<file path="src/rtl/alu_pkg.sv">
// Shared ALU-interface definitions: opcode encodings, RV32I decode constants and the
// decoded-instruction payload carried through the issue stage.
package alu_pkg;

    localparam int XLEN = 32;

    localparam logic [3:0] ALU_OP_NONE = 4'b0000;
    localparam logic [3:0] ALU_OP_ADD  = 4'b0001;
    localparam logic [3:0] ALU_OP_SUB  = 4'b0010;
    localparam logic [3:0] ALU_OP_AND  = 4'b0011;
    localparam logic [3:0] ALU_OP_OR   = 4'b0100;
    localparam logic [3:0] ALU_OP_XOR  = 4'b0101;

    localparam logic [6:0] OPC_OP     = 7'b0110011;
    localparam logic [6:0] OPC_OP_IMM = 7'b0010011;

    localparam logic [2:0] F3_ADD_SUB = 3'b000;
    localparam logic [2:0] F3_XOR     = 3'b100;
    localparam logic [2:0] F3_OR      = 3'b110;
    localparam logic [2:0] F3_AND     = 3'b111;

    localparam logic [6:0] F7_BASE = 7'b0000000;
    localparam logic [6:0] F7_ALT  = 7'b0100000;

    typedef struct packed {
        logic [XLEN-1:0] operand1;
        logic [XLEN-1:0] operand2;
        logic [3:0]      alu_opcode;
        logic [4:0]      rd;
        logic            illegal;
    } issue_payload_t;

    function automatic logic [XLEN-1:0] sext_imm12(input logic [11:0] imm);
        return {{(XLEN-12){imm[11]}}, imm};
    endfunction

endpackage

</file>
<file path="src/rtl/alu_op_decode.sv">
// Combinational RV32I decode of the ALU subset into an issue payload; anything outside
// the subset is flagged illegal and passed on with opcode NONE and the rs2 value.
module alu_op_decode
    import alu_pkg::*;
(
    input  logic [31:0]     instr,
    input  logic [XLEN-1:0] rs1_val,
    input  logic [XLEN-1:0] rs2_val,
    output issue_payload_t  payload
);

    logic [6:0] opcode_s;
    logic [6:0] funct7_s;
    logic [2:0] funct3_s;
    logic [3:0] op_s;
    logic       unused_rs1_idx_s;

    assign opcode_s = instr[6:0];
    assign funct3_s = instr[14:12];
    assign funct7_s = instr[31:25];
    // Register indices are resolved upstream; only the values arrive here.
    assign unused_rs1_idx_s = ^instr[19:15];

    // Select the ALU operation from opcode/funct fields.
    always_comb begin
        op_s = ALU_OP_NONE;
        case (opcode_s)
            OPC_OP: begin
                case ({funct7_s, funct3_s})
                    {F7_BASE, F3_ADD_SUB}: op_s = ALU_OP_ADD;
                    {F7_ALT,  F3_ADD_SUB}: op_s = ALU_OP_SUB;
                    {F7_BASE, F3_AND}:     op_s = ALU_OP_AND;
                    {F7_BASE, F3_OR}:      op_s = ALU_OP_OR;
                    {F7_BASE, F3_XOR}:     op_s = ALU_OP_XOR;
                    default:               op_s = ALU_OP_NONE;
                endcase
            end
            OPC_OP_IMM: begin
                case (funct3_s)
                    F3_ADD_SUB: op_s = ALU_OP_ADD;
                    F3_AND:     op_s = ALU_OP_AND;
                    F3_OR:      op_s = ALU_OP_OR;
                    F3_XOR:     op_s = ALU_OP_XOR;
                    default:    op_s = ALU_OP_NONE;
                endcase
            end
            default: op_s = ALU_OP_NONE;
        endcase
    end

    // Assemble the payload; the immediate replaces rs2 only for a decoded I-type op.
    always_comb begin
        payload            = '0;
        payload.operand1   = rs1_val;
        payload.rd         = instr[11:7];
        payload.alu_opcode = op_s;
        payload.illegal    = (op_s == ALU_OP_NONE);
        if ((opcode_s == OPC_OP_IMM) && (op_s != ALU_OP_NONE)) begin
            payload.operand2 = sext_imm12(instr[31:20]);
        end else begin
            payload.operand2 = rs2_val;
        end
    end

endmodule

</file>
<file path="src/rtl/alu_issue_stage.sv">
// Registered issue stage feeding the ALU: decode, then a main/skid register pair so that
// in_ready is a flop and never depends combinationally on out_ready.
module alu_issue_stage
    import alu_pkg::*;
#(
    parameter int WIDTH = XLEN,
    parameter int CNT_W = 16
) (
    input  logic             clk,
    input  logic             rst_n,
    input  logic             in_valid,
    output logic             in_ready,
    input  logic [31:0]      in_instr,
    input  logic [WIDTH-1:0] in_rs1_val,
    input  logic [WIDTH-1:0] in_rs2_val,
    output logic             out_valid,
    input  logic             out_ready,
    output logic [WIDTH-1:0] out_operand1,
    output logic [WIDTH-1:0] out_operand2,
    output logic [3:0]       out_alu_opcode,
    output logic [4:0]       out_rd,
    output logic             out_illegal,
    output logic [CNT_W-1:0] illegal_count
);

    issue_payload_t   dec_s;
    issue_payload_t   main_r;
    issue_payload_t   main_n_s;
    issue_payload_t   skid_r;
    issue_payload_t   skid_n_s;
    logic             main_valid_r;
    logic             main_valid_n_s;
    logic             skid_valid_r;
    logic             skid_valid_n_s;
    logic             in_ready_r;
    logic             accept_s;
    logic [CNT_W-1:0] illegal_count_r;

    alu_op_decode u_decode (
        .instr   (in_instr),
        .rs1_val (in_rs1_val),
        .rs2_val (in_rs2_val),
        .payload (dec_s)
    );

    assign accept_s = in_valid && in_ready_r;

    // Next-state of the main/skid pair; the skid only fills when main is stalled.
    always_comb begin
        main_n_s       = main_r;
        main_valid_n_s = main_valid_r;
        skid_n_s       = skid_r;
        skid_valid_n_s = skid_valid_r;
        if (accept_s && (!main_valid_r || out_ready)) begin
            main_valid_n_s = 1'b1;
            if (skid_valid_r) begin
                main_n_s = skid_r;
                skid_n_s = dec_s;
            end else begin
                main_n_s = dec_s;
            end
        end else if (accept_s) begin
            skid_n_s       = dec_s;
            skid_valid_n_s = 1'b1;
        end else if (out_ready && skid_valid_r) begin
            main_n_s       = skid_r;
            skid_valid_n_s = 1'b0;
        end else if (out_ready) begin
            main_valid_n_s = 1'b0;
        end else begin
            main_valid_n_s = main_valid_r;
        end
    end

    // Storage registers; in_ready is precomputed from the next skid occupancy.
    always_ff @(posedge clk or negedge rst_n) begin
        if (!rst_n) begin
            main_r       <= '0;
            skid_r       <= '0;
            main_valid_r <= 1'b0;
            skid_valid_r <= 1'b0;
            in_ready_r   <= 1'b1;
        end else begin
            main_r       <= main_n_s;
            skid_r       <= skid_n_s;
            main_valid_r <= main_valid_n_s;
            skid_valid_r <= skid_valid_n_s;
            in_ready_r   <= !skid_valid_n_s;
        end
    end

    // Saturating debug count of illegal instructions, counted at input accept.
    always_ff @(posedge clk or negedge rst_n) begin
        if (!rst_n) begin
            illegal_count_r <= '0;
        end else if (accept_s && dec_s.illegal && (illegal_count_r != {CNT_W{1'b1}})) begin
            illegal_count_r <= illegal_count_r + {{(CNT_W-1){1'b0}}, 1'b1};
        end else begin
            illegal_count_r <= illegal_count_r;
        end
    end

    assign in_ready       = in_ready_r;
    assign out_valid      = main_valid_r;
    assign out_operand1   = main_r.operand1;
    assign out_operand2   = main_r.operand2;
    assign out_alu_opcode = main_r.alu_opcode;
    assign out_rd         = main_r.rd;
    assign out_illegal    = main_r.illegal;
    assign illegal_count  = illegal_count_r;

endmodule

</file>
<file path="config.mk">
export PLATFORM = ihp-sg13g2
export DESIGN_NAME = alu_issue_stage
export DESIGN_NICKNAME = d
export VERILOG_FILES = /design/src/rtl/alu_pkg.sv /design/src/rtl/alu_op_decode.sv /design/src/rtl/alu_issue_stage.sv
export SDC_FILE = /design/constraint.sdc
export NUM_CORES = 1
export LEC_CHECK = 0
export ABC_AREA = 0
export ABC_CLOCK_PERIOD_IN_PS = 1300
export BUFFER_PORTS_ARGS = -buffer_cell sg13g2_buf_2
export CORE_MARGIN = 24
export CORE_UTILIZATION = 40
export DETAILED_ROUTE_END_ITERATION = 10
export PLACE_DENSITY_LB_ADDON = 0.05
export SETUP_SLACK_MARGIN = 0.3
export SYNTH_ARGS = -nofsm -noshare
export SYNTH_HDL_FRONTEND = slang
export SYNTH_HIERARCHICAL = 1
export SYNTH_SLANG_ARGS = --single-unit
</file>
<file path="constraint.sdc">
create_clock -name clk -period 1.3 [get_ports clk]
set_clock_uncertainty 0.1 [all_clocks]
set_input_delay 0.065 -clock clk [delete_from_list [all_inputs] [get_ports clk]]
set_output_delay 0.065 -clock clk [all_outputs]
set_load 0.02 [all_outputs]
</file>
# After elaboration in Yosys (flattened, before gate mapping)
# Cells that the tools add are included.
[totals] ff_bits=167 inputBits=100 output_inout_bits=92 elab_cells=65
[op_classes] add_sub_neg=1 n_eq_ne=13 mux=18 reduce_logical=19
[ops] cell="2-to-1 mux 74 bit" count=7
[ops] cell="2-to-1 mux 32 bit" count=1
[ops] cell="equality test 10 x 3 -> 1 bit (second input constant)" count=3
[ops] cell="adder 16 x 1 -> 16 bit (second input constant)" count=1
[ops] cell="inequality test 16 bit (second input constant)" count=1
[ops] cell="case mux 3 bit (5 select lines)" count=1
[ops] cell="case mux 3 bit (4 select lines)" count=1
[ops] cell="equality test 10 x 9 -> 1 bit (second input constant)" count=1
[ops] cell="logical NOT 10 bit" count=1
[ops] cell="equality test 3 bit (second input constant)" count=3
[ops] cell="case mux 4 bit (2 select lines)" count=1
[ops] cell="equality test 7 x 5 -> 1 bit (second input constant)" count=1
[ops] cell="equality test 7 x 6 -> 1 bit (second input constant)" count=1
[ops] cell="2-to-1 mux 1 bit" count=7
[ops] cell="logical AND 1 bit" count=6
[ops] cell="nonzero test 2 bit" count=3
[ops] cell="logical NOT 4 bit" count=1
[ops] cell="inequality test 2 bit (second input constant)" count=2
[ops] cell="AND reduction 2 bit" count=2
[ops] cell="nonzero test 4 bit" count=1
[ops] cell="logical NOT 3 bit" count=1
[ops] cell="AND reduction 3 bit" count=1
[ops] cell="logical NOT 1 bit" count=2
[ops] cell="inequality test 2 x 1 -> 1 bit (second input constant)" count=1
[ops] cell="logical OR 1 bit" count=1

# Longest topological paths before layout
# Gate-level depths: netlist of run 1.
[logic_depth] word_depth=8 depth_mapped=10 mapped_depth_nobuf=8

# Hierarchy
# Netlist of run 1, hierarchy kept.
[by_module_without_submodules] mod="alu_issue_stage" n_inst=1 cells_per_inst=489 area_each_um2=13194.3 seq_area_each_um2=8181.1
[by_module_without_submodules] mod="alu_op_decode" n_inst=1 cells_per_inst=104 area_each_um2=1112.2 seq_area_each_um2=0.0

# Worst setup path after synthesis of run 1
# No wires, ideal clock.
[synth_timing] path_kind="input to register" start="input in_instr[12]" end="register illegal_count_r[14] (netlist: illegal_count[14])" t_arrival_ns=1.208 slack_ns=-0.131 path_stages=10 n_path_buf=2 path_cell_list="or2_1 -> nor3_1 -> o21ai_1 -> a21o_1 -> nand3b_1 -> buf_1 -> nor4_2 -> buf_8 -> and4_1 -> mux2_1"
[synth_rtl] element="start, declared" line="alu_issue_stage.sv:13" rtl="input logic [31:0] in_instr,"
[synth_rtl] element="end signal, assigned" line="alu_issue_stage.sv:97" rtl="illegal_count_r <= illegal_count_r + {{(CNT_W-1){1'b0}}, 1'b1};"
[synth_rtl] element="end signal, assigned" line="alu_issue_stage.sv:99" rtl="illegal_count_r <= illegal_count_r;"
[synth_rtl] element="end, declared" line="alu_issue_stage.sv:37" rtl="logic [CNT_W-1:0] illegal_count_r;"

# Final worst setup path of run 1
[layout_timing] start="register in_ready_r (netlist: in_ready)" end="register main_valid_r (netlist: out_valid)"
[layout_via] elab_chain_len=4
[layout_lines] element="start, declared" line="alu_issue_stage.sv:35" rtl="logic in_ready_r;"
[layout_lines] element="start signal, assigned" line="alu_issue_stage.sv:88" rtl="in_ready_r <= !skid_valid_n_s;"
[layout_lines] element="logical AND 1 bit (*)" line="alu_issue_stage.sv:46" rtl="assign accept_s = in_valid && in_ready_r;"
[layout_lines] element="logical AND 1 bit" line="alu_issue_stage.sv:54" rtl="if (accept_s && (!main_valid_r || out_ready)) begin"
[layout_lines] element="inequality test 2 bit (no line), or another cell as far along"
[layout_lines] element="AND reduction 3 bit (no line)"
[layout_lines] element="end signal, assigned" line="alu_issue_stage.sv:86" rtl="main_valid_r <= main_valid_n_s;"
[layout_lines] element="end, declared" line="alu_issue_stage.sv:31" rtl="logic main_valid_r;"
# Mark *: on every way between the ends. The rest lies on a longest branch, timed or not.
# A chain may end at the register's enable or synchronous reset.

==> metrics, run 1 <==
post-synthesis cell count 593; share of power burned in registers 44.8%; clock root cell buf_8; TNS Setup 0 ps; Synth Register Bits 167; final routed wire length divided by cell count 30.4 um; Synth cell types 32; slowest CP cell dfrbpq_2; share of total power in the clock network 21.8%; Max Root-Sink Buffers 3; Max FO, Critical Path 2; sw power 5.47 mW; first-pass GRT wire length 47.3 mm; most frequent cells in the layout mux2_1, buf_2, dfrbpq_1; leading cell type in the layout, fill and taps excluded mux2_1; class of the worst hold path primary input to flip-flop; pins over their fanout limit 1; Overflow after GRT 0; H-Tree Depth 5; drt total wl 31.7 mm; RSZ-0062 raised after global routing yes; minimum clock period 1270 ps; worst-margin pin slew 270 ps; FMAX 0.787 GHz; synth-to-layout area growth 50.1%; Multi-input gate area 5480 um2; Top delay family on crit path buffers and inverters; mean post-synth cell area 24.1 um2; WP buf/inv 11; Final Cycle Share 97.8%; largest net degree at the start of global routing 17; critical path launch point type flip-flop; CP Cell Sequence buf_2, buf_2, buf_8, nor2b_2, buf_1, buf_1, buf_1, buf_1, buf_1, buf_1, buf_1, buf_1, a21o_1; dpl ws -320 ps; switching part of the total 22.2%; # fillers 1698; Peak VDD IR 0.0107 V; drt first pass iters 4; I/O pins 192; DP Cell Count 847; drt drc 0; Antenna Cells 0; status finished with violations; core area 35000 um2; width of the chip 237 um; Hold Vio Cnt, Final 0; Cell Count, Final, Fillers Out 1043; Rel. slew slack 89.2%; Final Core Density 61.3%; maxcap violations 0; starting density of the core 40.8%; # Taps 0; endpoints failing setup 0; initial antenna violation count 0; mapped cell area 14300 um2; YS warnings 4; failing checks fanout limit; CTS Buf Count 49; setup slack after layout 29.0 ps; chip height 237 um; pwr dens 1150 nW/um2; vias in the first global route 6539; Final HPWL DP 23.2 mm; post-synthesis net count 693; CP Capture Type flip-flop; die area 56200 um2; antenna-violating nets left 0; Vias/cell 5.63; Pleak 1070 nW; area taken by flip-flops and latches 8200 um2; layout net count 1137; register area share after synthesis 57.2%; initial DRC count 180; Worst-path clk slew 30 ps; most used cell, CP buf_1; IO Port Bufs 186; Combinational Power Share 33.4%; critical path arrival 1420 ps; share of cells above drive strength 1 34.0%; CTS tree built; WS Path Type flip-flop to flip-flop; Slew Viols, Final 0; GPL Wtd Cong 0.554; FP Rows 49; Int Pwr 19.2 mW; GR Util All Layers 7.38%; CTS sink count 167; Vias 5873; Worst-Skew Late Latency 370 ps; CP max stage delay 180 ps; Data required, critical path 1450 ps
-- registers in the layout (all words and copies together), names as in the netlist --
register and flops:
illegal_count 16, out_illegal 1, out_operand1 32, out_valid 1
out_alu_opcode 4, in_ready 1, out_rd 5, skid_r 74
skid_valid_r 1, out_operand2 32
-- logic make-up after synthesis --
| logic type | synth area share (%) |
|---|---|
| AOI/OAI and AO/OA | 3.30 |
| xor gates and xnor gates | 0.609 |
| buffers and inverters | 4.87 |
| DFF | 57.2 |
| muxes | 29.8 |
| other | 0.0507 |
| and+or+nand+nor | 4.19 |
-- path summary, 6_finish.rpt --
kind                                              start                            to  slack, ps  cells after the start
setup / recovery                     in_ready$_DFF_PN1_         out_valid$_DFFE_PN0P_         30                     13
hold / removal                                 in_valid  illegal_count[6]$_DFFE_PN0P_          6                      5
setup reg to reg                     in_ready$_DFF_PN1_         out_valid$_DFFE_PN0P_         30                     13
hold reg to reg            illegal_count[8]$_DFFE_PN0P_  illegal_count[8]$_DFFE_PN0P_        200                      1
max in group asynchronous                         rst_n   out_operand2[1]$_DFFE_PN0P_        360                      4
min in group asynchronous                         rst_n            in_ready$_DFF_PN1_        340                      3
-- worst reg2reg max path: stages (launching register included) --
cell and delay (ps):
dfrbpq_2 180, buf_2 70, buf_2 70, buf_8 70, nor2b_2 60, buf_1 80
buf_1 70, buf_1 60, buf_1 60, buf_1 60, buf_1 70, buf_1 70
buf_1 60, a21o_1 70
-- area by class of cell --
| cell class | count | area share, % |
|---|---|---|
| Clock buffer | 50 | 7.04 |
| Clock inverter | 7 | 0.177 |
| Inverter | 7 | 0.237 |
| Multi-Input combinational cell | 344 | 25.5 |
| Sequential cell | 167 | 38.2 |
| Tie cell | 1 | 0.0338 |
| Timing Repair Buffer | 467 | 28.8 |
-- power by group through the flow --
stage	combinational, mW	sequential [mW]	clock [mW]
floorplan	4.03	11.5	0
global placement	6.35	11.0	0
detailed placement	6.44	11.1	0
CTS	7.74	11.0	5.44
global route	8.77	11.2	5.69
finish	8.23	11.0	5.36
-- metrics by stage --
step / power (mW) / hold slack, ps / area [um2]
3_5_place_dp: 17.5 / 170 / 16700
2_1_floorplan: 15.6 / 54.8 / 14900
3_3_place_gp: 17.4 / 165 / 16700
4_1_cts: 24.2 / -2.80 / 20900
5_1_grt: 25.7 / 20.3 / 21500
6_report: 24.6 / 5.62 / 21500
-- repair_timing --
item / CTS / global route
hold buffers: 76 / 0
gates resized for setup: 84 / 51
hold endpoints to repair: 138 / 0
setup endpoints to repair: 164 / 186
setup buffers: 48 / 15
pin swaps: 11 / 9
-- synthesized netlist by cell type --
cell type	number	area, um2
inv_1	7	38.1
buf_4	4	58.1
nor4_1	1	10.9
xnor2_1	5	72.6
or4_1	1	14.5
xor2_1	1	14.5
nand2_1	13	94.3
nor2b_1	3	27.2
dfrbpq_1	167	8180
buf_1	47	341
nor4_2	1	21.8
and3_1	1	12.7
tielo	1	7.26
nor2_1	4	29.0
nor3_1	5	45.4
buf_2	21	191
and2_1	2	18.1
or2_1	4	36.3
nand4_1	6	65.3
mux2_1	235	4260
and4_1	1	14.5
a21oi_1	8	72.6
nand2b_1	3	27.2
o21ai_1	9	81.6
nand3b_1	1	12.7
nor2b_2	1	12.7
buf_8	1	23.6
buf_16	1	45.4
nand3_1	8	72.6
or3_1	4	50.8
a21o_1	25	318
nor3_2	2	32.7
-- layer usage --
layer   wire [um]  part of all wire [%]  GRT usage, %  up-vias
Metal5          0                     0             0        -
Metal4        352                   1.1             0        0
Metal3      15100                    48          12.6       49
Metal2      16200                    51          17.4     2718
Metal1          -                     -             -     3106
(Power assumes the default switching activity.)
==> run 2, diff against run 1 <==
--- a/config.mk
+++ b/config.mk
@@ -12,7 +12,6 @@
 export CORE_UTILIZATION = 40
 export DETAILED_ROUTE_END_ITERATION = 10
 export PLACE_DENSITY_LB_ADDON = 0.05
-export SETUP_SLACK_MARGIN = 0.3
 export SYNTH_ARGS = -nofsm -noshare
 export SYNTH_HDL_FRONTEND = slang
 export SYNTH_HIERARCHICAL = 1
==> run 2 against run 1 <==
Effect of this change: the run still ends with fanout limit unresolved; final cell count is 4.4% lower; design area is 7.5% lower; highest routed layer unchanged; die area stayed put; clock-buffer cell count is 1 lower; via count is 4.0% lower.
==> metrics, run 2 (same netlist as run 1, synthesis figures left out) <==
status finished with violations (unchanged); failing checks fanout limit (unchanged); Metal2 Routed Length 16.2 mm (about the same); pwr dens 1160 nW/um2 (was 1150 nW/um2); share of cells above drive strength 1 29.8% (was 34.0%); Pleak 1140 nW (was 1070 nW); H-Tree Depth 5 (unchanged); WS Path Type flip-flop to flip-flop (unchanged); Metal4 wire length 147 um (was 352 um); critical path launch point type flip-flop (unchanged); layout net count 1092 (was 1137); Reg2Reg Depth 7 (was 13); critical path arrival 1420 ps (about the same); Slew Viols, Final 0 (unchanged); DP Cell Count 848 (was 847); Cell Count, Final, Fillers Out 997 (was 1043); FP Rows 49 (unchanged); Worst-Skew Late Latency 370 ps (about the same); pins over their fanout limit 1 (unchanged); initial antenna violation count 0 (unchanged); drt first pass iters 4 (unchanged); FMAX 0.791 GHz (was 0.787 GHz); IO Port Bufs 186 (unchanged); CP Cell Sequence nand2b_1, nor3_2, buf_2, buf_8, buf_8, mux2_1, mux2_1 (was buf_2, buf_2, buf_8, nor2b_2, buf_1, buf_1, buf_1, buf_1, buf_1, buf_1, buf_1, buf_1, a21o_1); leading cell type in the layout, fill and taps excluded mux2_1 (unchanged); Peak VDD IR 0.0180 V (was 0.0107 V); max reg flops 74 (unchanged); slowest CP cell dfrbpq_2 (unchanged); die area 56200 um2 (unchanged); CTS sink count 167 (unchanged); Rel. slew slack 90.0% (was 89.2%); # Taps 0 (unchanged); CP max stage delay 180 ps (about the same); Max FO, Critical Path 8 (was 2); GPL Wtd Cong 0.552 (was 0.554); Multi-input gate area 5420 um2 (was 5480 um2); drt drc 0 (unchanged); drt total wl 31.0 mm (was 31.7 mm); Pwr Total 23.0 mW (was 24.6 mW); CTS Buf Count 49 (unchanged); initial DRC count 211 (was 180); routed length on Metal3 14.6 mm (was 15.1 mm); chip height 237 um (unchanged); minimum clock period 1260 ps (was 1270 ps); class of the worst hold path primary input to flip-flop (unchanged); Largest Register skid_r (unchanged); Hold Vio Cnt, Final 0 (unchanged); maxcap violations 0 (unchanged); Overflow after GRT 0 (unchanged); largest net degree at the start of global routing 17 (unchanged); Data required, critical path 1450 ps (about the same); Final Cycle Share 97.2% (was 97.8%); endpoints failing setup 0 (unchanged); first-pass GRT wire length 46.5 mm (was 47.3 mm); CTS tree built (unchanged); core area 35000 um2 (unchanged); Final HPWL DP 23.6 mm (was 23.2 mm); synth-to-layout area growth 38.8% (was 50.1%); I/O pins 192 (unchanged); antenna-violating nets left 0 (unchanged); most frequent cells in the layout mux2_1, buf_2, dfrbpq_1 (unchanged); GR Util All Layers 7.31% (was 7.38%); clock root cell buf_8 (unchanged); Antenna Cells 0 (unchanged); starting density of the core 40.8% (unchanged); final routed wire length divided by cell count 31.1 um (was 30.4 um); Vias/cell 5.66 (was 5.63); area taken by flip-flops and latches 8180 um2 (was 8200 um2); width of the chip 237 um (unchanged); worst-margin pin slew 251 ps (was 270 ps); Vias 5639 (was 5873); WHS Path Cells 5 (unchanged); vias in the first global route 6443 (was 6539); # fillers 1767 (was 1698); Worst-path clk slew 30 ps (about the same); worst hold slack 29.3 ps (was 5.62 ps); Max Root-Sink Buffers 3 (unchanged); CP Capture Type flip-flop (unchanged)
[run 2: changes by cell type in the layout (fill, tap and decap cells not counted), sizes merged]
| cell | before | now |
|---|---|---|
| buf | 441 | 391 |
| dlygate4sd3 | 76 | 80 |
[run 2: final timing paths]
kind	start	endpoint	slack [ps]
min in group asynchronous	rst_n	skid_r[1]$_DFFE_PN0P_	250
worst min register to register	illegal_count[11]$_DFFE_PN0P_	illegal_count[11]$_DFFE_PN0P_	200
worst max-delay path	in_ready$_DFF_PN1_	out_operand1[24]$_DFFE_PN0P_	40
worst min-delay path	in_instr[0]	skid_r[7]$_DFFE_PN0P_	30
max in group asynchronous	rst_n	out_operand2[22]$_DFFE_PN0P_	370
worst max register to register	in_ready$_DFF_PN1_	out_operand1[24]$_DFFE_PN0P_	40
[run 2: area by class of cell]
type	count	share of cell area, %
clock buffers	49	7.57
clock inverters	7	0.192
inverters	7	0.192
multi-input cells	344	27.3
flip-flops and latches	167	41.2
tie cells	1	0.0365
repair buffers	422	23.5
[run 2: stage by stage]
step / utilization, % / cell area (um2) / TNS (ps) / setup WS [ps]
3_3_place_gp: 48.0 / 16800 / -8560 / -217
3_5_place_dp: 48.0 / 16800 / -9290 / -274
6_report: 56.7 / 19900 / 0 / 36.2
2_1_floorplan: - / 14300 / -127 / -92.7
5_1_grt: 56.7 / 19900 / -15.6 / -6.29
4_1_cts: 56.1 / 19700 / 0 / 1.21
[run 2: repair_timing]
item	in CTS	in global routing
gates resized for setup	0	11
setup buffers	0	13
endpoints found under the hold margin	144	0
hold buffers	80	0
endpoints found under the setup margin	0	55
[run 2: where the power goes]
part           switching [mW]  total [mW]  internal (mW)
Combinational            2.69        6.62           3.93
Sequential              0.817        11.0           10.2
Clock                    1.70        5.36           3.66
Total                    5.20        23.0           17.8
[run 2: routing by layer]
metal / up-vias / share of wire (%) / GRT usage (%)
Metal1: 3014 / - / -
Metal2: 2590 / 52 / 17.4
Metal3: 35 / 47 / 12.3
Metal4: 0 / 0.47 / 0
Metal5: - / 0 / 0
[run 2: worst max-delay path, delay by kind of cell, from the launching register on]
family,cells,cell delay [ps]
multiplexers,2,280
AND/OR/NAND/NOR,2,280
buffers and inverters,3,300
flip-flops,1,180
==> run 3, diff against run 2 <==
--- a/config.mk
+++ b/config.mk
@@ -10,6 +10,7 @@
 export BUFFER_PORTS_ARGS = -buffer_cell sg13g2_buf_2
 export CORE_MARGIN = 24
 export CORE_UTILIZATION = 40
+export CTS_BUF_LIST = sg13g2_buf_8
 export DETAILED_ROUTE_END_ITERATION = 10
 export PLACE_DENSITY_LB_ADDON = 0.05
 export SYNTH_ARGS = -nofsm -noshare
==> run 3 against run 2 <==
Effect of this change: critical path depth is 2 higher; final cell count shrank 3.5%; register-to-register slack about the same; combinational power decreased by 2%; design area down 4.5%; the run still ends with fanout limit unresolved; setup slack lost 2.7 ps; fmax decreased by 0.21%; die area unchanged.
==> metrics, run 3 (same netlist as run 1, synthesis figures left out) <==
status finished with violations (unchanged); failing checks fanout limit (unchanged); pwr dens 1150 nW/um2 (was 1160 nW/um2); Final Core Density 54.1% (was 56.7%); switching part of the total 23.0% (was 22.6%); endpoints failing setup 0 (unchanged); Pwr Total 21.8 mW (was 23.0 mW); critical path launch point type primary input (was flip-flop); min-delay src in_rs2_val[31] (was in_instr[0]); Final Cycle Share 97.4% (was 97.2%); Max Root-Sink Buffers 3 (unchanged); drt total wl 30.5 mm (was 31.0 mm); Final HPWL DP 23.6 mm (unchanged); Slew Viols, Final 0 (unchanged); IO Port Bufs 186 (unchanged); Cell Count, Final, Fillers Out 962 (was 997); Pleak 1170 nW (was 1140 nW); pins over their fanout limit 1 (unchanged); # fillers 1830 (was 1767); clock root cell buf_8 (unchanged); area taken by flip-flops and latches 8180 um2 (about the same); I/O pins 192 (unchanged); width of the chip 237 um (unchanged); share of cells above drive strength 1 30.9% (was 29.8%); TNS Setup 0 ps (unchanged); maxcap violations 0 (unchanged); class of the worst hold path primary input to flip-flop (unchanged); CTS sink count 167 (unchanged); CP Capture Type flip-flop (unchanged); Final Cell Area 19000 um2 (was 19900 um2); Overflow after GRT 0 (unchanged); dpl ws -274 ps (unchanged); minimum clock period 1270 ps (was 1260 ps); Antenna Cells 0 (unchanged); CP Depth 9 (was 7); Reg2Reg Depth 7 (unchanged); drt drc 0 (unchanged); worst hold slack 7.31 ps (was 29.3 ps); Vias/cell 5.72 (was 5.66); most frequent cells in the layout mux2_1, buf_2, dfrbpq_1 (unchanged); end of the worst register-to-register path out_operand1[24]$_DFFE_PN0P_ (unchanged); CP max stage delay 360 ps (was 180 ps); GPL Wtd Cong 0.552 (unchanged); CTS tree built (unchanged); WS Path Type primary input to flip-flop (was flip-flop to flip-flop); Endpoint, Worst Hold skid_r[41]$_DFFE_PN0P_ (was skid_r[7]$_DFFE_PN0P_); Worst-Skew Late Latency 300 ps (was 370 ps); placed inst area 16800 um2 (unchanged); Metal4 Usage GRT 0% (unchanged); RSZ-0062 raised after global routing yes; FP Rows 49 (unchanged); synth-to-layout area growth 32.5% (was 38.8%); sw power 5.02 mW (was 5.20 mW); vias in the first global route 6306 (was 6443); setup slack after layout 33.6 ps (was 36.2 ps); WP buf/inv 5 (was 3); FMAX 0.790 GHz (was 0.791 GHz); r2r setup slk 40 ps (about the same); Int Pwr 16.8 mW (was 17.8 mW); CP startpoint in_valid (was in_ready$_DFF_PN1_); layout net count 1057 (was 1092); Worst-path clk slew 30 ps (about the same); Largest Register skid_r (unchanged); leading cell type in the layout, fill and taps excluded mux2_1 (unchanged); CP Cell Sequence dlygate4sd3_1, buf_2, nand2b_1, nor3_2, buf_2, buf_8, buf_8, mux2_1, mux2_1 (was nand2b_1, nor3_2, buf_2, buf_8, buf_8, mux2_1, mux2_1); antenna-violating nets left 0 (unchanged); die area 56200 um2 (unchanged); GR Metal2 Demand/Resource 16.9% (was 17.4%); initial DRC count 203 (was 211); starting density of the core 40.8% (unchanged); max reg flops 74 (unchanged); Multi-input gate area 5430 um2 (was 5420 um2); Rel. slew slack 90.0% (about the same); DP Cell Count 848 (unchanged); drt first pass iters 4 (unchanged); initial antenna violation count 0 (unchanged); Combinational Power Share 29.8% (was 28.8%); share of total power in the clock network 19.8% (was 23.3%); chip height 237 um (unchanged); busiest grt layer Metal2 (unchanged); CTS Buf Count 49 (unchanged); Hold Vio Cnt, Final 0 (unchanged); largest net degree at the start of global routing 17 (unchanged); first-pass GRT wire length 45.7 mm (was 46.5 mm); Vias 5505 (was 5639); H-Tree Depth 5 (unchanged); WHS Path Cells 3 (was 5); final routed wire length divided by cell count 31.7 um (was 31.1 um); share of power burned in registers 50.4% (was 47.9%); FF-to-FF Start in_ready$_DFF_PN1_ (unchanged); worst-margin pin slew 250 ps (was 251 ps); critical path arrival 1350 ps (was 1420 ps); slowest CP cell dlygate4sd3_1 (was dfrbpq_2); core area 35000 um2 (unchanged); # Taps 0 (unchanged); Metal3 usage 12.4% (was 12.3%); GR Util All Layers 7.22% (was 7.31%); Top delay family on crit path buffers and inverters (unchanged); Data required, critical path 1390 ps (was 1450 ps); Peak VDD IR 0.0191 V (was 0.0180 V); Max FO, Critical Path 8 (unchanged)
run 3: cell types whose count changed in the layout (fill, tap and decap cells not counted), sizes merged:
cell         previous run  this run
dlygate4sd3            80        46
buf                   391       390
run 3: power groups by stage:
stage	clock network, mW	logic [mW]	registers [mW]
final	4.32	6.52	11.0
after global routing	4.61	7.04	11.2
after CTS	4.40	6.53	11.0
after detailed placement	0	6.42	11.1
after global placement	0	6.34	11.0
after floorplan	0	3.55	11.5
run 3: how the worst max path moves through the flow:
stage | end | slack [ps]
global route | illegal_count[14]$_DFFE_PN0P_ | -30
CTS | out_operand1[19]$_DFFE_PN0P_ | 3
global placement | illegal_count[9]$_DFFE_PN0P_ | -220
detailed placement | illegal_count[9]$_DFFE_PN0P_ | -270
finish | out_operand1[24]$_DFFE_PN0P_ | 30
floorplan | illegal_count[14]$_DFFE_PN0P_ | -90
run 3: cell type report:
| class | count | area share, % |
|---|---|---|
| clock buffer | 49 | 6.10 |
| clock inverter | 7 | 0.201 |
| sequential | 167 | 43.1 |
| inverter | 7 | 0.201 |
| tie | 1 | 0.0383 |
| timing repair buffer | 387 | 21.7 |
| multi-input combinational | 344 | 28.6 |
run 3: metal layers:
metal	share of wire, %	routed length (um)
Metal2	52	16000
Metal3	47	14500
Metal4	0.24	73
Metal5	0	0
run 3: worst reg2reg max path, stage delays in order (launching register included):
cell and delay (ps):
dfrbpq_1 180, nand2b_1 120, nor3_2 150, buf_2 120, buf_8 90, buf_8 100
mux2_1 160, mux2_1 120
run 3: timing repair:
action | in CTS | in global routing
hold endpoints to repair | 84 | 1
endpoints found under the setup margin | 0 | 54
setup buffers | 0 | 12
hold buffers | 45 | 1
resized for setup | 0 | 12
